**config.mk**
```make
export PLATFORM = ihp-sg13g2
export DESIGN_NAME = ex_stage_flat
export DESIGN_NICKNAME = d
export VERILOG_FILES = /design/src/rtl/alu_pkg.sv /design/src/rtl/ex_stage_if.sv /design/src/rtl/alu.sv /design/src/rtl/ex_stage.sv /design/src/flat_wrapper.sv
export SDC_FILE = /design/constraint.sdc
export NUM_CORES = 1
export LEC_CHECK = 0
export ABC_AREA = 1
export BUFFER_PORTS_ARGS = -buffer_cell sg13g2_buf_2
export CAP_MARGIN = 20
export CORE_MARGIN = 20
export CORE_UTILIZATION = 62
export DETAILED_ROUTE_END_ITERATION = 8
export GPL_TIMING_DRIVEN = 0
export PLACE_DENSITY = 0.85
export SYNTH_ARGS = -nofsm -noshare
export SYNTH_HDL_FRONTEND = slang
export SYNTH_HIERARCHICAL = 1
export SYNTH_SLANG_ARGS = --single-unit
```
**constraint.sdc**
```tcl
create_clock -name clk -period 3.42 [get_ports clk]
set_input_delay 0.342 -clock clk [delete_from_list [all_inputs] [get_ports clk]]
set_output_delay 0.342 -clock clk [all_outputs]
set_load 0.01 [all_outputs]
```
**src/rtl/alu_pkg.sv**
```systemverilog
// ALU opcode encoding, register/data widths, pipeline payload types and flag mask helper.
package alu_pkg;

    localparam int unsigned DATA_W  = 32;
    localparam int unsigned REG_W   = 5;
    localparam int unsigned ALUC_W  = 4;
    localparam int unsigned SHAMT_W = 5;

    localparam logic [ALUC_W-1:0] ALUC_ADDU = 4'b0000;
    localparam logic [ALUC_W-1:0] ALUC_SUBU = 4'b0001;
    localparam logic [ALUC_W-1:0] ALUC_ADD  = 4'b0010;
    localparam logic [ALUC_W-1:0] ALUC_SUB  = 4'b0011;
    localparam logic [ALUC_W-1:0] ALUC_AND  = 4'b0100;
    localparam logic [ALUC_W-1:0] ALUC_OR   = 4'b0101;
    localparam logic [ALUC_W-1:0] ALUC_XOR  = 4'b0110;
    localparam logic [ALUC_W-1:0] ALUC_NOR  = 4'b0111;
    localparam logic [ALUC_W-1:0] ALUC_LUI  = 4'b1000;  // 1001 also decodes as lui
    localparam logic [ALUC_W-1:0] ALUC_SLTU = 4'b1010;
    localparam logic [ALUC_W-1:0] ALUC_SLT  = 4'b1011;
    localparam logic [ALUC_W-1:0] ALUC_SRA  = 4'b1100;
    localparam logic [ALUC_W-1:0] ALUC_SRL  = 4'b1101;
    localparam logic [ALUC_W-1:0] ALUC_SLL  = 4'b1110;  // 1111 also decodes as sll

    // Op captured in S1 with its (possibly forwarded) operands
    typedef struct packed {
        logic [ALUC_W-1:0] aluc;
        logic [DATA_W-1:0] a;
        logic [DATA_W-1:0] b;
        logic [REG_W-1:0]  rd;
        logic              wen;
    } s1_t;

    // Result held in S2 and presented downstream
    typedef struct packed {
        logic [DATA_W-1:0] r;
        logic              zero;
        logic              carry;
        logic              negative;
        logic              overflow;
        logic [REG_W-1:0]  rd;
        logic              wen;
    } s2_t;

    typedef struct packed {
        logic carry;
        logic ovf;
    } flag_mask_t;

    // Which raw ALU flags are meaningful for a given opcode
    function automatic flag_mask_t flag_mask(input logic [ALUC_W-1:0] aluc);
        flag_mask_t m;
        m = '{carry: 1'b0, ovf: 1'b0};
        casez (aluc)
            ALUC_ADDU, ALUC_SUBU, ALUC_SLTU, ALUC_SRA, ALUC_SRL, 4'b111?: m.carry = 1'b1;
            ALUC_ADD, ALUC_SUB:                                          m.ovf   = 1'b1;
            default: ;
        endcase
        return m;
    endfunction

endpackage

```
**src/rtl/ex_stage_if.sv**
```systemverilog
// Upstream op channel, downstream result channel and status for ex_stage.
interface ex_stage_if;
    import alu_pkg::*;

    logic                in_valid;
    logic                in_ready;
    logic [ALUC_W-1:0]   in_aluc;
    logic [DATA_W-1:0]   in_a;
    logic [DATA_W-1:0]   in_b;
    logic [REG_W-1:0]    in_src_a;
    logic [REG_W-1:0]    in_src_b;
    logic [REG_W-1:0]    in_rd;
    logic                in_wen;

    logic                out_valid;
    logic                out_ready;
    logic [DATA_W-1:0]   out_r;
    logic                out_zero;
    logic                out_carry;
    logic                out_negative;
    logic                out_overflow;
    logic [REG_W-1:0]    out_rd;
    logic                out_wen;

    logic                sticky_ovf;
    logic                ovf_clr;
    logic [DATA_W-1:0]   retired_cnt;

    modport master (
        output in_valid, in_aluc, in_a, in_b, in_src_a, in_src_b, in_rd, in_wen,
        output out_ready, ovf_clr,
        input  in_ready, out_valid, out_r, out_zero, out_carry, out_negative,
        input  out_overflow, out_rd, out_wen, sticky_ovf, retired_cnt
    );

    modport slave (
        input  in_valid, in_aluc, in_a, in_b, in_src_a, in_src_b, in_rd, in_wen,
        input  out_ready, ovf_clr,
        output in_ready, out_valid, out_r, out_zero, out_carry, out_negative,
        output out_overflow, out_rd, out_wen, sticky_ovf, retired_cnt
    );

endinterface

```
**src/rtl/alu.sv**
```systemverilog
// Combinational 32-bit ALU producing raw (unmasked) flags.
module alu
    import alu_pkg::*;
(
    input  logic [ALUC_W-1:0] aluc,
    input  logic [DATA_W-1:0] a,
    input  logic [DATA_W-1:0] b,
    output logic [DATA_W-1:0] r,
    output logic              zero,
    output logic              carry,
    output logic              negative,
    output logic              overflow
);

    logic [DATA_W:0]    ext;
    logic [SHAMT_W-1:0] sh;

    // Opcode decode; shifts move b by a[4:0] and carry holds the last bit shifted out
    always_comb begin
        r        = '0;
        carry    = 1'b0;
        overflow = 1'b0;
        ext      = '0;
        sh       = a[SHAMT_W-1:0];
        casez (aluc)
            ALUC_ADDU, ALUC_ADD: begin
                ext      = {1'b0, a} + {1'b0, b};
                r        = ext[DATA_W-1:0];
                carry    = ext[DATA_W];
                overflow = (a[DATA_W-1] == b[DATA_W-1]) && (r[DATA_W-1] != a[DATA_W-1]);
            end
            ALUC_SUBU, ALUC_SUB: begin
                ext      = {1'b0, a} - {1'b0, b};
                r        = ext[DATA_W-1:0];
                carry    = ext[DATA_W];
                overflow = (a[DATA_W-1] != b[DATA_W-1]) && (r[DATA_W-1] != a[DATA_W-1]);
            end
            ALUC_AND: r = a & b;
            ALUC_OR:  r = a | b;
            ALUC_XOR: r = a ^ b;
            ALUC_NOR: r = ~(a | b);
            4'b100?:  r = {b[15:0], 16'h0000};
            ALUC_SLTU: begin
                r     = DATA_W'(a < b);
                carry = a < b;
            end
            ALUC_SLT: r = DATA_W'($signed(a) < $signed(b));
            ALUC_SRA: begin
                ext   = $signed({b, 1'b0}) >>> sh;
                r     = ext[DATA_W:1];
                carry = ext[0];
            end
            ALUC_SRL: begin
                ext   = {b, 1'b0} >> sh;
                r     = ext[DATA_W:1];
                carry = ext[0];
            end
            4'b111?: begin
                ext   = {1'b0, b} << sh;
                r     = ext[DATA_W-1:0];
                carry = ext[DATA_W];
            end
            default: r = '0;
        endcase
        zero     = (r == '0);
        negative = r[DATA_W-1];
    end

endmodule

```
**src/rtl/ex_stage.sv**
```systemverilog
// Two-register execute stage: S1 holds the op with forwarded operands, S2 holds the masked ALU result.
module ex_stage
    import alu_pkg::*;
#(
    parameter bit FWD_EN = 1'b1
) (
    input logic       clk,
    input logic       rst,
    ex_stage_if.slave bus
);

    logic              s1_valid;
    logic              s2_valid;
    s1_t               s1_q;
    s2_t               s2_q;
    logic              s1_adv;
    logic              s2_adv;
    logic              handshake;

    logic [DATA_W-1:0] alu_r;
    logic              alu_zero;
    logic              alu_carry;
    logic              alu_negative;
    logic              alu_overflow;
    flag_mask_t        mask;

    logic              s1_hit_a;
    logic              s1_hit_b;
    logic              s2_hit_a;
    logic              s2_hit_b;
    logic [DATA_W-1:0] fwd_a;
    logic [DATA_W-1:0] fwd_b;

    assign s2_adv      = !s2_valid || bus.out_ready;
    assign s1_adv      = !s1_valid || s2_adv;
    assign bus.in_ready = s1_adv;
    assign handshake   = s2_valid && bus.out_ready;

    alu u_alu (
        .aluc     (s1_q.aluc),
        .a        (s1_q.a),
        .b        (s1_q.b),
        .r        (alu_r),
        .zero     (alu_zero),
        .carry    (alu_carry),
        .negative (alu_negative),
        .overflow (alu_overflow)
    );

    assign mask = flag_mask(s1_q.aluc);

    // Producer match per operand; r0 is hardwired and never forwarded
    assign s1_hit_a = FWD_EN && (bus.in_src_a != '0) && s1_valid && s1_q.wen && (bus.in_src_a == s1_q.rd);
    assign s1_hit_b = FWD_EN && (bus.in_src_b != '0) && s1_valid && s1_q.wen && (bus.in_src_b == s1_q.rd);
    assign s2_hit_a = FWD_EN && (bus.in_src_a != '0) && s2_valid && s2_q.wen && (bus.in_src_a == s2_q.rd);
    assign s2_hit_b = FWD_EN && (bus.in_src_b != '0) && s2_valid && s2_q.wen && (bus.in_src_b == s2_q.rd);

    // Operand select: youngest producer (S1) wins over S2, else the decode value
    always_comb begin
        fwd_a = bus.in_a;
        fwd_b = bus.in_b;
        if (s1_hit_a)      fwd_a = alu_r;
        else if (s2_hit_a) fwd_a = s2_q.r;
        if (s1_hit_b)      fwd_b = alu_r;
        else if (s2_hit_b) fwd_b = s2_q.r;
    end

    // S1 register: accept a new op whenever the slot can advance
    always_ff @(posedge clk or posedge rst) begin
        if (rst) begin
            s1_valid <= 1'b0;
            s1_q     <= '0;
        end else if (s1_adv) begin
            s1_valid <= bus.in_valid;
            if (bus.in_valid) begin
                s1_q <= '{aluc: bus.in_aluc, a: fwd_a, b: fwd_b, rd: bus.in_rd, wen: bus.in_wen};
            end
        end
    end

    // S2 register: capture ALU result with opcode-masked carry/overflow
    always_ff @(posedge clk or posedge rst) begin
        if (rst) begin
            s2_valid <= 1'b0;
            s2_q     <= '0;
        end else if (s2_adv) begin
            s2_valid <= s1_valid;
            if (s1_valid) begin
                s2_q <= '{r:        alu_r,
                          zero:     alu_zero,
                          carry:    alu_carry & mask.carry,
                          negative: alu_negative,
                          overflow: alu_overflow & mask.ovf,
                          rd:       s1_q.rd,
                          wen:      s1_q.wen};
            end
        end
    end

    // Retire bookkeeping: handshake counter (wraps) and sticky overflow with clear priority
    always_ff @(posedge clk or posedge rst) begin
        if (rst) begin
            bus.retired_cnt <= '0;
            bus.sticky_ovf  <= 1'b0;
        end else begin
            if (handshake) begin
                bus.retired_cnt <= bus.retired_cnt + DATA_W'(1);
            end
            if (bus.ovf_clr) begin
                bus.sticky_ovf <= 1'b0;
            end else if (handshake && s2_q.overflow) begin
                bus.sticky_ovf <= 1'b1;
            end
        end
    end

    assign bus.out_valid    = s2_valid;
    assign bus.out_r        = s2_q.r;
    assign bus.out_zero     = s2_q.zero;
    assign bus.out_carry    = s2_q.carry;
    assign bus.out_negative = s2_q.negative;
    assign bus.out_overflow = s2_q.overflow;
    assign bus.out_rd       = s2_q.rd;
    assign bus.out_wen      = s2_q.wen;

endmodule

```
**src/flat_wrapper.sv**
```systemverilog
// flat-port wrapper written by rule: the top's interface ports become plain ports
module ex_stage_flat import alu_pkg::*;
#(
    parameter bit FWD_EN = 1'b1
)
  (clk, rst, bus_in_valid, bus_in_aluc, bus_in_a, bus_in_b, bus_in_src_a, bus_in_src_b, bus_in_rd, bus_in_wen, bus_out_ready, bus_ovf_clr, bus_in_ready, bus_out_valid, bus_out_r, bus_out_zero, bus_out_carry, bus_out_negative, bus_out_overflow, bus_out_rd, bus_out_wen, bus_sticky_ovf, bus_retired_cnt);
  ex_stage_if bus_i ();
  input logic clk;
  input logic rst;
  input wire logic [$bits(bus_i.in_valid)-1:0] bus_in_valid;
  input wire logic [$bits(bus_i.in_aluc)-1:0] bus_in_aluc;
  input wire logic [$bits(bus_i.in_a)-1:0] bus_in_a;
  input wire logic [$bits(bus_i.in_b)-1:0] bus_in_b;
  input wire logic [$bits(bus_i.in_src_a)-1:0] bus_in_src_a;
  input wire logic [$bits(bus_i.in_src_b)-1:0] bus_in_src_b;
  input wire logic [$bits(bus_i.in_rd)-1:0] bus_in_rd;
  input wire logic [$bits(bus_i.in_wen)-1:0] bus_in_wen;
  input wire logic [$bits(bus_i.out_ready)-1:0] bus_out_ready;
  input wire logic [$bits(bus_i.ovf_clr)-1:0] bus_ovf_clr;
  output wire logic [$bits(bus_i.in_ready)-1:0] bus_in_ready;
  output wire logic [$bits(bus_i.out_valid)-1:0] bus_out_valid;
  output wire logic [$bits(bus_i.out_r)-1:0] bus_out_r;
  output wire logic [$bits(bus_i.out_zero)-1:0] bus_out_zero;
  output wire logic [$bits(bus_i.out_carry)-1:0] bus_out_carry;
  output wire logic [$bits(bus_i.out_negative)-1:0] bus_out_negative;
  output wire logic [$bits(bus_i.out_overflow)-1:0] bus_out_overflow;
  output wire logic [$bits(bus_i.out_rd)-1:0] bus_out_rd;
  output wire logic [$bits(bus_i.out_wen)-1:0] bus_out_wen;
  output wire logic [$bits(bus_i.sticky_ovf)-1:0] bus_sticky_ovf;
  output wire logic [$bits(bus_i.retired_cnt)-1:0] bus_retired_cnt;
  assign bus_i.in_valid = bus_in_valid;
  assign bus_i.in_aluc = bus_in_aluc;
  assign bus_i.in_a = bus_in_a;
  assign bus_i.in_b = bus_in_b;
  assign bus_i.in_src_a = bus_in_src_a;
  assign bus_i.in_src_b = bus_in_src_b;
  assign bus_i.in_rd = bus_in_rd;
  assign bus_i.in_wen = bus_in_wen;
  assign bus_i.out_ready = bus_out_ready;
  assign bus_i.ovf_clr = bus_ovf_clr;
  assign bus_in_ready = bus_i.in_ready;
  assign bus_out_valid = bus_i.out_valid;
  assign bus_out_r = bus_i.out_r;
  assign bus_out_zero = bus_i.out_zero;
  assign bus_out_carry = bus_i.out_carry;
  assign bus_out_negative = bus_i.out_negative;
  assign bus_out_overflow = bus_i.out_overflow;
  assign bus_out_rd = bus_i.out_rd;
  assign bus_out_wen = bus_i.out_wen;
  assign bus_sticky_ovf = bus_i.sticky_ovf;
  assign bus_retired_cnt = bus_i.retired_cnt;
  ex_stage #(.FWD_EN(FWD_EN)) u_core (.clk(clk), .rst(rst), .bus(bus_i));
endmodule
```
---- After elaboration in Yosys (flattened, before gate mapping) ----
Cells that the tools add are included.
operators by class
  add/sub/neg operators ................... 3
  magnitude comparators ................... 2
  equal/unequal tests ..................... 21
  shift-type cells ........................ 3
  mux-type cells .......................... 11
  bitwise gates (word level) .............. 6
  reductions and logical operators ........ 31
operators by type and width
  operator                                                          count
  32-bit one-hot mux with 12 select lines                           1
  32-bit two-way mux                                                4
  32-bit less-than comparator                                       2
  32-bit by 32-bit adder with 33-bit output                         1
  32-bit by 5-bit << shifter with 33-bit output                     1
  33-bit by 5-bit right shift with 33-bit output                    1
  33-bit by 5-bit >>> shifter with 33-bit output                    1
  32-bit by 32-bit subtractor with 33-bit output                    1
  32-bit by 1-bit adder with 32-bit output (second input constant)  1
  32-bit bitwise AND                                                1
  32-bit zero test                                                  1
  32-bit inverter                                                   1
  32-bit bitwise OR                                                 1
  32-bit XOR                                                        1
  5-bit == test                                                     4
  4-bit by 3-bit == test with 1-bit output (second input constant)  4
  4-bit == test (second input constant)                             4
  1-bit logical AND                                                 16
  5-bit nonzero test                                                2
  4-bit by 2-bit == test with 1-bit output (second input constant)  2
  3-bit == test (second input constant)                             2
  1-bit one-hot mux with 6 select lines                             1
  2-bit OR reduction                                                3
  6-bit OR reduction                                                1
  other kinds (11)                                                  20
word-level totals
  flip-flop bits (word level) ............. 151
  output and inout port bits .............. 77
  logic and storage cells ................. 93

---- Depth between registers and ports, before layout ----
Gate-level depths: netlist (run 1).
  depth after elaboration ................. 6
  gate-level depth with buffers ........... 38

---- Modules after synthesis ----
The synthesis (run 1) kept the hierarchy.
modules (own cells, without submodules)
  module    instances  cells each  area an instance (um^2)
  alu       1          1772        14975.8
  ex_stage  1          887         13591.0

---- Worst setup path after synthesis (run 1) ----
No wires, ideal clock.
  kind .................................... reg2reg
  start point ............................. register u_core/s1_q[38] (netlist name)
  end point ............................... register u_core/s1_q[69] (netlist name)
  library setup time ...................... 0.128 ns
  arrival time ............................ 2.351 ns
  slack ................................... 0.941 ns
  stages on the path, launching flop included .. 38
  clock period less this slack ............ 2.479 ns
  cells stage by stage .................... dfrbpq_1 buf_16 nand2_2 buf_8 o21ai_1 nand2_2 nand2_2 nand3_1 nand2_2 nand2_2 nand2_1 nand2_2 nand2_2 nand3_1 nand2_2 nand2_2 nand2_2 nand2_1 (+2 left out) nand2_2 nand2_2 nand2_2 nand2_1 nand2_2 nand2_2 nand2_2 nand2_2 nand2b_2 nand2_1 nand2_2 nor2_1 nor3_1 nor2_2 inv_1 buf_1 a21oi_1 a22oi_1
between the ends
  cells in the longest elaborated chain, start to end .. 3
  elaborated cells on any way between the ends .. 7
  those cells by class .................... add/sub: 2; shift: 3; mux: 2
RTL lines
  item                                                                          line            text
  from (decl)                                                                   ex_stage.sv:14  s1_t s1_q;
  from (signal assigned)                                                        ex_stage.sv:76  s1_q <= '{aluc: bus.in_aluc, a: fwd_a, b: fwd_b, rd: bus.in_rd, wen: bus.in_wen};
  32-bit by 32-bit subtractor with 33-bit output, or another cell as far along  alu.sv:33       ext = {1'b0, a} - {1'b0, b};
  32-bit one-hot mux with 12 select lines *                                     alu.sv:25       casez (aluc)
  via u_core.alu_negative                                                       ex_stage.sv:23  logic alu_negative;
  32-bit two-way mux *                                                          ex_stage.sv:62  if (s1_hit_a) fwd_a = alu_r;
Mark *: on every way through the listed nets, which the timed path passes. The rest lies on a longest branch.
A chain may end at the register's enable or synchronous reset.

---- Worst setup path in the final report (run 1) ----
  start point ............................. register u_core/s1_q[73] (netlist name)
  end point ............................... register u_core.s2_q (netlist bit u_core/bus.out_zero)
between the ends
  cells in the longest elaborated chain, start to end .. 4
  elaborated cells on any way between the ends .. 18
  those cells by class .................... eq/ne: 13; mux: 1; reduce/logical: 4
RTL lines
  item                                                                    line            text
  4-bit by 2-bit == test with 1-bit output, or another cell as far along  alu.sv:25
  2-bit OR reduction                                                      alu.sv:25
  32-bit one-hot mux with 12 select lines *                               alu.sv:25
  via u_core.alu_r[9]                                                     ex_stage.sv:20  logic [DATA_W-1:0] alu_r;
  32-bit zero test *                                                      alu.sv:65       zero = (r == '0);
  via u_core.alu_zero                                                     ex_stage.sv:21  logic alu_zero;
  to (signal assigned)                                                    ex_stage.sv:89  s2_q <= '{r: alu_r,
  to (decl)                                                               ex_stage.sv:15  s2_t s2_q;
Marks and branches as above.

==> summary.md, run 1 <==
| Metric | Value |
|---|---|
| WS Path Type | register to register |
| Metal4 Use GR | 0.0665 |
| Cell Chain, Critical Path | inv_1 -> nand2_1 -> inv_1 -> nand2_1 -> buf_2 -> buf_2 -> inv_1 -> buf_1 -> buf_1 -> buf_1 -> buf_2 -> a22oi_1 -> and2_1 -> nand4_1 -> nor4_2 -> nand3_1 -> nor2_1 -> nand3_1 -> nor2b_1 -> nand2_2 -> nor2_2 -> nand3_1 -> nor2b_2 -> mux2_1 |
| Port Buffers | 165 |
| DRC violations left | 0 |
| Total routing usage reported by global routing | 0.187 |
| Dpl hpwl | 77.3 mm |
| Largest net degree at the start of global routing | 17 |
| Switch Pwr | 3.65 mW |
| CP Max Fanout | 8 |
| # IOs | 166 |
| CP Capture Type | register |
| Most common cell after layout, fill and taps aside | nand2_1 |
| Internal Power | 5.72 mW |
| Mean post-synth cell area | 10.7 µm² |
| GR Metal3 Demand/Resource | 0.276 |
| Pins over their fanout limit | 1 |
| Initial antenna violation count | 0 |
| Worst path arrival time | 3.52 ns |
| CTS tree | built |
| Fraction of layout cells with a size suffix above 1 | 0.144 |
| Syn Nets | 2748 |
| Kind of cell adding the most delay to the critical path | simple AND/OR/NAND/NOR gates |
| Crit path buffers/inverters | 9 |
| Register share of total power | 0.329 |
| Final period utilization | 0.958 |
| Site Rows | 56 |
| # Taps | 0 |
| Die X-Extent | 255 µm |
| Starting Density | 0.630 |
| Routing usage on Metal2 | 0.429 |
| Max Slew Vio Count | 0 |
| Final hold vios | 0 |
| Setup violators final | 0 |
| PD cells | 278 nW/µm² |
| DR vias | 21409 |
| GRT overflow | 0 |
| Clock Latency Late Sink | 0.37 ns |
| Synthesized netlist cell count | 2659 |
| Root Driver | buf_8 |
| Hold_buf cts | 0 |
| Crit path time final | 3.28 ns |
| Clock Pin Slew Worst Setup and Hold Paths | 0.03 ns |
| Achievable Freq | 305 MHz |
| CTS sink cnt | 151 |
| First drt pass iteration count | 6 |
| DR WL/cell | 30.9 µm |
| Crit path max-delay cell type | dfrbpq_1 |
| Skew final | 0.00883 ns |
| Failing checks | fanout limit |
| Synth warn | 5 |
| GRT busiest layer | Metal2 |
| Unique cell type count in the Yosys netlist | 35 |
| Total CTS buffers | 49 |
| GPL Wtd Cong | 0.674 |
| Placement Cell Area | 31200 µm² |
| Worst-case vdd ir drop | 5.98 mV |
| Worst-Margin Slew | 0.378 ns |
| Most frequent cells in the layout | nand2_1, inv_1, nor2_1 |
| Antenna Nets Post-Route | 0 |
| Maxcap violations | 0 |
| Die H | 255 µm |
| Net switching share of the total power | 0.389 |
| Core area | 45300 µm² |
| Clk network pwr share | 0.218 |
| Sequential share of the synthesized area | 0.259 |
| Slew headroom | 0.849 |
| Cell Area, Synth | 28600 µm² |
| Final net count | 3182 |
| Static Leak | 943 nW |
| Via density | 6.91 |
| PnR Total Power | 9.37 mW |
| Outcome | finished with violations |
| Finished Cell Area | 33700 µm² |
| Max Root-Sink Buffers | 3 |
| Drt total wl | 95.7 mm |
| Initial DRC count | 2477 |
| Die area | 64900 µm² |
| Hold Crit Class | input port to register |
| Synth Register Bits | 151 |
| Logic pwr share | 0.453 |
| Diodes inserted | 0 |
| Biggest cell delay along the critical path | 0.29 ns |
| Critical Path RT | 3.67 ns |
| Vias in the first global route | 19639 |
| Area delta synth->final | 18.0% |
| Htree depth | 5 |
| Critical Path Start Type | register |
| First-pass GRT wire length | 139 mm |
==> registers in the layout, indices dropped and copies added (netlist names) <==
signal	count
u_core/s1_q	74
u_core/bus.out_negative	1
u_core/bus.retired_cnt	32
u_core/bus.sticky_ovf	1
u_core/bus.out_zero	1
u_core/s1_valid	1
u_core/bus.out_carry	1
u_core/bus.out_valid	1
u_core/bus.out_wen	1
u_core/bus.out_r	32
u_core/bus.out_rd	5
u_core/bus.out_overflow	1
==> through the flow <==
stage / hold slack [ns] / setup TNS [ns] / instances / worst slack (ns) / util
global placement: 0.271 / -83.03 / 2824 / -0.614 / 0.664
CTS: 0.0798 / 0 / 3049 / 0.000650 / 0.729
global route: 0.0754 / -0.0725 / 3100 / -0.0609 / 0.744
finish: 0.0951 / 0 / 3100 / 0.144 / 0.744
floorplan: 0.272 / 0 / 2659 / 0.297 / -
detailed placement: 0.283 / -1.05 / 2978 / -0.729 / 0.688
==> synthesized netlist by cell type <==
| cell | number | area share |
|---|---|---|
| buf_1 | 131 | 0.033 |
| nand2_2 | 75 | 0.029 |
| a21oi_1 | 303 | 0.096 |
| buf_2 | 32 | 0.010 |
| buf_4 | 7 | 0.0036 |
| nor4_1 | 16 | 0.0061 |
| nor2_1 | 318 | 0.081 |
| nor2b_1 | 31 | 0.0098 |
| and3_1 | 4 | 0.0018 |
| and2_1 | 24 | 0.0076 |
| inv_2 | 5 | 0.0013 |
| nor2_2 | 7 | 0.0027 |
| buf_8 | 11 | 0.0091 |
| a221oi_1 | 20 | 0.010 |
| nand2b_1 | 37 | 0.012 |
| buf_16 | 2 | 0.0032 |
| a22oi_1 | 122 | 0.046 |
| xnor2_1 | 35 | 0.018 |
| nor2b_2 | 4 | 0.0018 |
| nand4_1 | 20 | 0.0076 |
| nor3_1 | 24 | 0.0076 |
| nand3_1 | 118 | 0.037 |
| xor2_1 | 12 | 0.0061 |
| nand2_1 | 501 | 0.13 |
| nand3b_1 | 6 | 0.0027 |
| nand2b_2 | 2 | 0.0010 |
| or3_1 | 1 | 0.00044 |
| mux2_1 | 29 | 0.018 |
| inv_4 | 4 | 0.0015 |
| a21o_1 | 10 | 0.0044 |
| nor3_2 | 3 | 0.0017 |
| dfrbpq_1 | 151 | 0.26 |
| inv_1 | 364 | 0.069 |
| o21ai_1 | 228 | 0.072 |
| a21oi_2 | 2 | 0.0010 |
==> final timing paths <==
path | start | endpoint | slack [ns] | depth (start not counted)
setup / recovery | u_core/s1_q[73] | u_core/bus.out_zero | 0.14 | 24
hold / removal | bus_ovf_clr | u_core/bus.sticky_ovf | 0.1 | 2
setup reg to reg | u_core/s1_q[73] | u_core/bus.out_zero | 0.14 | 24
hold reg to reg | u_core/bus.retired_cnt[16] | u_core/bus.retired_cnt[16] | 0.29 | 1
max in group asynchronous | rst | u_core/bus.retired_cnt[23] | 1.97 | 7
min in group asynchronous | rst | u_core/s1_q[51] | 0.43 | 3
==> power by group through the flow <==
stage / sequential (mW) / combinational, mW / clock [mW]
after floorplan: 3.09 / 2.46 / 0
after global placement: 3.10 / 3.58 / 0
after detailed placement: 3.09 / 3.79 / 0
after CTS: 3.08 / 3.90 / 2.03
after global routing: 3.12 / 4.53 / 2.12
final: 3.09 / 4.25 / 2.04
==> worst register-to-register path, stage by stage (launching register included) <==
cell,delay [ns]
dfrbpq_1,0.29
inv_1,0.12
nand2_1,0.09
inv_1,0.05
nand2_1,0.04
buf_2,0.10
buf_2,0.17
inv_1,0.15
buf_1,0.14
buf_1,0.20
buf_1,0.18
buf_2,0.17
a22oi_1,0.11
and2_1,0.11
nand4_1,0.22
nor4_2,0.21
nand3_1,0.15
nor2_1,0.08
nand3_1,0.08
nor2b_1,0.09
nand2_2,0.07
nor2_2,0.06
nand3_1,0.10
nor2b_2,0.08
mux2_1,0.11
==> cell families after synthesis <==
logic type	synth area share
buffers and inverters	0.131
XOR/XNOR	0.0239
flip-flops	0.259
AO/OA/AOI/OAI	0.231
multiplexers	0.0184
AND/OR/NAND/NOR	0.337
==> what timing repair did <==
item / in CTS / in global routing
setup buffers: 14 / 55
setup endpoints to repair: 9 / 9
resized for setup: 48 / 70
pin swaps: 19 / 44
==> routing by layer <==
layer / routed length, µm / vias to the layer above
Metal1: - / 9649
Metal2: 37000 / 9577
Metal3: 39300 / 2052
Metal4: 18700 / 131
Metal5: 742 / -
==> final cells by class <==
class | count | area [µm²]
fill | 2196 | 11600
inverter | 373 | 2070
timing repair buffer | 386 | 3460
multi-input combinational | 1952 | 17600
clock buffer | 49 | 1500
buffer | 180 | 1690
sequential | 151 | 7400
clock inverter | 9 | 49.0
No activity file was read; power rests on OpenSTA's default activity.
==> run 2: changes to the inputs <==
--- a/config.mk
+++ b/config.mk
@@ -5,11 +5,10 @@
 export SDC_FILE = /design/constraint.sdc
 export NUM_CORES = 1
 export LEC_CHECK = 0
-export ABC_AREA = 1
 export BUFFER_PORTS_ARGS = -buffer_cell sg13g2_buf_2
 export CAP_MARGIN = 20
-export CORE_MARGIN = 20
-export CORE_UTILIZATION = 62
+export CORE_MARGIN = 22
+export CORE_UTILIZATION = 63
 export DETAILED_ROUTE_END_ITERATION = 8
 export GPL_TIMING_DRIVEN = 0
 export PLACE_DENSITY = 0.85
==> run 2 against run 1 <==
The run still ends with fanout limit unresolved. Combinational power is 24% higher. Power is 11% higher. Synthesized area is 16% higher. Largest power group unchanged. Fmax is 4.2% lower. Via count is 14% higher. Sequential cell count stayed put. Register-to-register slack worse by 0.14 ns. Sequential share of layout area is 2.8 points lower.
==> summary.md, run 2 <==
| Metric | Value |
|---|---|
| Most common cell after layout, fill and taps aside | buf_1 |
| Root Driver | buf_8 |
| Cell Area, Synth | 33300 µm² |
| Static Leak | 1120 nW |
| First drt pass iteration count | 8 |
| Post-synth top area share | 0.222 |
| Fraction of layout cells with a size suffix above 1 | 0.139 |
| Total CTS buffers | 49 |
| Most used cell, CP | buf_2 |
| Setup violators final | 0 |
| PD cells | 270 nW/µm² |
| GPL Wtd Cong | 0.665 |
| Slew headroom | 0.819 |
| # IOs | 166 |
| Synth warn | 5 |
| DR vias | 24338 |
| Port Buffers | 165 |
| Hold_buf cts | 0 |
| Initial DRC count | 3116 |
| Dpl hpwl | 96.8 mm |
| Mean post-synth cell area | 12.9 µm² |
| Most frequent cells in the layout | buf_1, o21ai_1, buf_2 |
| Biggest cell delay along the critical path | 0.40 ns |
| Initial antenna violation count | 0 |
| Crit path max-delay cell type | a221oi_1 |
| Worst-Margin Slew | 0.455 ns |
| Vias in the first global route | 22391 |
| Syn Nets | 2666 |
| Via density | 7.92 |
| Final net count | 3156 |
| Footprint of the multi-input gates | 22300 µm² |
| Antenna Nets Post-Route | 0 |
| Site Rows | 60 |
| Die X-Extent | 274 µm |
| DP Cell Count | 2983 |
| Synthesized netlist cell count | 2577 |
| Pins over their fanout limit | 1 |
| Worst-case vdd ir drop | 11.4 mV |
| Diodes inserted | 0 |
| CP Capture Type | register |
| CTS tree | built |
| Largest Register | u_core/s1_q |
| Crit path buffers/inverters | 9 |
| Synth Register Bits | 151 |
| Total routing usage reported by global routing | 0.199 |
| Core area | 52000 µm² |
| Maxcap violations | 0 |
| Fillers | 2342 |
| Area delta synth->final | 16.0% |
| Failing checks | fanout limit |
| Top_reg_cell synth | dfrbpq_1 |
| Achievable Freq | 292 MHz |
| Htree depth | 5 |
| Top post-synthesis cells by count | o21ai_1, nand2_1, nor2_1 |
| # Taps | 0 |
| Synth area leader | dfrbpq_1 |
| Critical Path RT | 3.67 ns |
| CTS sink cnt | 151 |
| Die area | 75000 µm² |
| Starting Density | 0.639 |
| Clock Latency Late Sink | 0.37 ns |
| DR WL/cell | 38.7 µm |
| Cell with the most instances after synthesis | o21ai_1 |
| Max Slew Vio Count | 0 |
| CP Max Fanout | 8 |
| GRT overflow | 0 |
| Die H | 274 µm |
| WS Path Type | register to register |
| Largest register FFs | 74 |
| Critical Path Start Type | register |
| Final core occ | 0.742 |
| Worst path arrival time | 3.67 ns |
| Hold Crit Class | input port to register |
| Outcome | finished with violations |
| Final hold vios | 0 |
| Max Root-Sink Buffers | 3 |
| DRC violations left | 0 |
| Drt total wl | 119 mm |
| Sequential share of the synthesized area | 0.222 |
| Largest net degree at the start of global routing | 17 |
| Cell Chain, Critical Path | buf_16 -> inv_1 -> buf_1 -> buf_2 -> buf_2 -> buf_2 -> buf_1 -> buf_2 -> mux2_1 -> a221oi_1 -> nand4_1 -> buf_1 -> or2_1 -> or4_1 -> nor4_2 -> nand3b_1 -> nor4_2 -> mux2_1 |
| Clock Pin Slew Worst Setup and Hold Paths | 0.03 ns |
| First-pass GRT wire length | 172 mm |
| Crit path time final | 3.42 ns |
| Skew final | 0.0117 ns |
| Post-layout instance count excluding filler cells | 3074 |
| Storage element area | 7400 µm² |
| Final period utilization | 1.00 |
| Top post-synthesis cells by area | dfrbpq_1, o21ai_1, mux2_1 |
| Kind of cell adding the most delay to the critical path | buffers and inverters |
| Unique cell type count in the Yosys netlist | 39 |
-- run 2: cell types whose count changed after synthesis, sizes merged, moves of 56 or more --
cell    before  now
a21oi      305  171
a221oi      20  134
a22oi      122   55
buf        183  318
inv        373  108
mux2        29  136
mux4         0   56
nand2      576  247
nor2       325  239
o21ai      228  355
-- run 2: layer usage --
layer | global-route usage | wire length, µm | part of all wire
Metal5 | 0.00771 | 3360 | 0.028
Metal4 | 0.0635 | 22100 | 0.19
Metal3 | 0.310 | 50300 | 0.42
Metal2 | 0.435 | 43200 | 0.36
-- run 2: cell families (layout without fill, tap and decap cells) --
logic type	Yosys count	after routing	synth area share
flip-flops	151	151	0.222
buffers and inverters	426	923	0.108
XOR/XNOR	128	128	0.0559
multiplexers	192	192	0.138
AND/OR/NAND/NOR	927	927	0.241
AO/OA/AOI/OAI	753	753	0.235
-- run 2: final cells by class --
type	count	area share
multi-input combinational	2000	0.579
buffer	318	0.0777
timing repair buffer	439	0.0963
sequential	151	0.192
inverter	108	0.0153
clock inverter	9	0.00127
clock buffer	49	0.0390
-- run 2: final timing paths --
kind | from | endpoint | slack, ns | depth (start not counted)
max | u_core/s1_q[40] | u_core/bus.out_zero | 0.0003 | 18
min | bus_ovf_clr | u_core/bus.sticky_ovf | 0.08 | 2
max reg2reg | u_core/s1_q[40] | u_core/bus.out_zero | 0.0003 | 18
min reg2reg | u_core/bus.retired_cnt[31] | u_core/bus.retired_cnt[31] | 0.28 | 1
max in group asynchronous | rst | u_core/bus.retired_cnt[0] | 2.14 | 6
min in group asynchronous | rst | u_core/s1_q[67] | 0.46 | 3
-- run 2: report_power, final --
group	internal (mW)	switching, mW
registers	2.87	0.228
logic	2.07	3.20
clock network	1.39	0.664
-- run 2: timing repair --
action	CTS	global route
gates resized for setup	30	39
setup endpoints to repair	14	10
pin swaps	8	21
endpoints found under the hold margin	0	0
setup buffers	17	16
-- run 2: per-stage QoR --
step	setup TNS, ns	hold WS [ns]	instance area (µm²)	setup slack, ns	total power, mW
after floorplan	0	0.260	33300	0.297	6.28
after global placement	-82.85	0.269	34800	-0.604	7.56
after detailed placement	-3.02	0.272	36500	-0.513	7.92
after CTS	0	0.0586	38300	0.00243	10.1
after global routing	-0.0302	0.0421	38600	-0.0241	10.8
final	0	0.0813	38600	0.000252	10.4
==> run 3: changes to the inputs <==
--- a/config.mk
+++ b/config.mk
@@ -8,10 +8,11 @@
 export BUFFER_PORTS_ARGS = -buffer_cell sg13g2_buf_2
 export CAP_MARGIN = 20
 export CORE_MARGIN = 22
-export CORE_UTILIZATION = 63
+export CORE_UTILIZATION = 64
+export CTS_BUF_LIST = sg13g2_buf_4 sg13g2_buf_8
 export DETAILED_ROUTE_END_ITERATION = 8
 export GPL_TIMING_DRIVEN = 0
-export PLACE_DENSITY = 0.85
+export PLACE_DENSITY = 0.86
 export SYNTH_ARGS = -nofsm -noshare
 export SYNTH_HDL_FRONTEND = slang
 export SYNTH_HIERARCHICAL = 1
==> run 3 against run 2 <==
Critical path type unchanged. Wire length is 2.9% higher. Largest power group unchanged. Register-to-register slack worse by 0.02 ns. Sequential share of layout area about the same. Clock skew decreased by 0.0013 ns. Via count up 3.1%. Cell count increased by 1.1%. Hold slack better by 0.070 ns. The run ends with fanout limit, setup timing unresolved. Clock-buffer cell count unchanged. Fmax is 0.56% lower. Largest cell class unchanged. Cell area is 0.21% higher. Global-route usage up 0.82 points. Non-clock buffer count increased by 35.
==> summary.md, run 3 (same netlist as run 2, synthesis figures left out) <==
| Metric | Value |
|---|---|
| Logic pwr share | 0.530 |
| CP Max Fanout | 8 |
| Clk network pwr share | 0.165 |
| PD cells | 263 nW/µm² |
| First-pass GRT wire length | 173 mm |
| Die X-Extent | 272 µm |
| Largest Register | u_core/s1_q |
| Most frequent cells in the layout | buf_1, o21ai_1, buf_2 |
| Diodes inserted | 0 |
| Maxcap violations | 0 |
| Post-layout instance count excluding filler cells | 3109 |
| Cell Chain, Critical Path | buf_1 -> buf_2 -> buf_2 -> buf_2 -> buf_1 -> buf_1 -> buf_2 -> a21oi_1 -> o21ai_1 -> nand4_1 -> a221oi_1 -> nand4_1 -> a21o_2 -> or2_1 -> nor4_2 -> nand3b_1 -> nor4_2 -> mux2_1 |
| Slew headroom | 0.811 |
| Crit path time final | 3.44 ns |
| Hold_buf cts | 0 |
| Worst path depth | 18 |
| # IOs | 166 |
| Biggest cell delay along the critical path | 0.32 ns |
| Starting Density | 0.645 |
| PnR Total Power | 10.2 mW |
| Worst-Margin Slew | 0.474 ns |
| Kind of cell adding the most delay to the critical path | buffers and inverters |
| Area delta synth->final | 16.3% |
| CTS tree | built |
| Hold Crit Class | input port to register |
| Worst-case vdd ir drop | 7.28 mV |
| Total routing usage reported by global routing | 0.208 |
| Largest net degree at the start of global routing | 17 |
| Achievable Freq | 291 MHz |
| GRT overflow | 0 |
| WS Path Type | register to register |
| Clock Latency Late Sink | 0.31 ns |
| Port Buffers | 165 |
| Die H | 272 µm |
| Final period utilization | 1.01 |
| Crit path max-delay cell type | a221oi_1 |
| Most used cell, CP | buf_2 |
| Site Rows | 60 |
| First drt pass iteration count | 8 |
| Via density | 8.07 |
| GPL Wtd Cong | 0.679 |
| CP Capture Type | register |
| Core area | 51600 µm² |
| Total CTS buffers | 49 |
| Final hold vios | 0 |
| Die area | 74000 µm² |
| Worst path arrival time | 3.62 ns |
| Critical Path RT | 3.60 ns |
| Initial antenna violation count | 0 |
| Max Root-Sink Buffers | 3 |
| Vias in the first global route | 22165 |
| Register share of total power | 0.305 |
| Htree depth | 5 |
| CTS sink cnt | 151 |
| Most common cell after layout, fill and taps aside | buf_1 |
| DR WL Metal4 | 24.5 mm |
| Crit path buffers/inverters | 7 |
| DRC violations left | 0 |
| Initial DRC count | 3756 |
| Failing checks | fanout limit, setup timing |
| Setup violators final | 1 |
| Largest register FFs | 74 |
| DR WL/cell | 39.4 µm |
| # Taps | 0 |
| DP Cell Count | 2985 |
| Final core occ | 0.749 |
| Dpl hpwl | 98.2 mm |
| Setup WS post-layout | -0.0190 ns |
| Clock Pin Slew Worst Setup and Hold Paths | 0.03 ns |
| Max Slew Vio Count | 0 |
| DR vias | 25087 |
| Internal Power | 6.05 mW |
| Outcome | finished with violations |
| Final net count | 3191 |
| Pins over their fanout limit | 1 |
| Root Driver | buf_8 |
| WL Metal2 | 43.9 mm |
| Switch Pwr | 4.13 mW |
| Antenna Nets Post-Route | 0 |
| R2R depth | 18 |
| Critical Path Start Type | register |
| Fraction of layout cells with a size suffix above 1 | 0.147 |
| Static Leak | 1090 nW |
| WL Metal3 | 50.8 mm |
| Net switching share of the total power | 0.406 |
| Hold path depth | 2 |
| Drt total wl | 122 mm |
| Skew final | 0.0104 ns |
[run 3: cell types whose count changed in the layout (fill, tap and decap cells not counted), sizes merged]
cell,previous run,this run
buf,806,841
[run 3: area by class of cell]
| class | instances | area [µm²] |
|---|---|---|
| buffer | 318 | 3010 |
| clock inverter | 9 | 49.0 |
| multi-input combinational | 2000 | 22400 |
| clock buffer | 49 | 1160 |
| fill | 2253 | 12900 |
| timing repair buffer | 474 | 4100 |
| sequential | 151 | 7400 |
| inverter | 108 | 591 |
[run 3: per-stage QoR]
step / area, µm² / setup WS (ns) / setup TNS, ns / hold slack, ns
final: 38700 / -0.0190 / -0.0190 / 0.151
after global routing: 38700 / -0.0526 / -0.0829 / 0.124
after CTS: 38100 / 0.00417 / 0 / 0.141
after detailed placement: 36500 / -0.680 / -4.06 / 0.275
after global placement: 34800 / -0.604 / -80.49 / 0.269
after floorplan: 33300 / 0.297 / 0 / 0.260
[run 3: path summary, 6_finish.rpt]
kind,startpoint,endpoint,slack (ns)
min in group asynchronous,rst,u_core/s1_q[67],0.50
max,u_core/s1_q[70],u_core/bus.out_zero,-0.02
min reg2reg,u_core/s1_q[58],u_core/s1_q[58],0.28
min,bus_ovf_clr,u_core/bus.sticky_ovf,0.15
max reg2reg,u_core/s1_q[70],u_core/bus.out_zero,-0.02
max in group asynchronous,rst,u_core/s1_q[48],2.08
[run 3: routing by layer]
metal   track usage  vias up  share of wire
Metal1            -    10385              -
Metal2        0.454    11199           0.36
Metal3        0.320     3059           0.41
Metal4       0.0720      444           0.20
Metal5      0.00571        -          0.027
[run 3: power groups by stage]
| stage | combinational (mW) | clock [mW] | sequential (mW) |
|---|---|---|---|
| after global placement | 4.44 | 0 | 3.11 |
| after floorplan | 3.18 | 0 | 3.10 |
| after global routing | 5.61 | 1.73 | 3.13 |
| after CTS | 4.99 | 1.66 | 3.10 |
| final | 5.40 | 1.68 | 3.11 |
| after detailed placement | 4.84 | 0 | 3.11 |
[run 3: what timing repair did]
| action | CTS | global route |
|---|---|---|
| endpoints found under the setup margin | 20 | 14 |
| pin swaps | 15 | 30 |
| gates resized for setup | 34 | 80 |
| gates cloned | 0 | 0 |
| setup buffers | 30 | 36 |
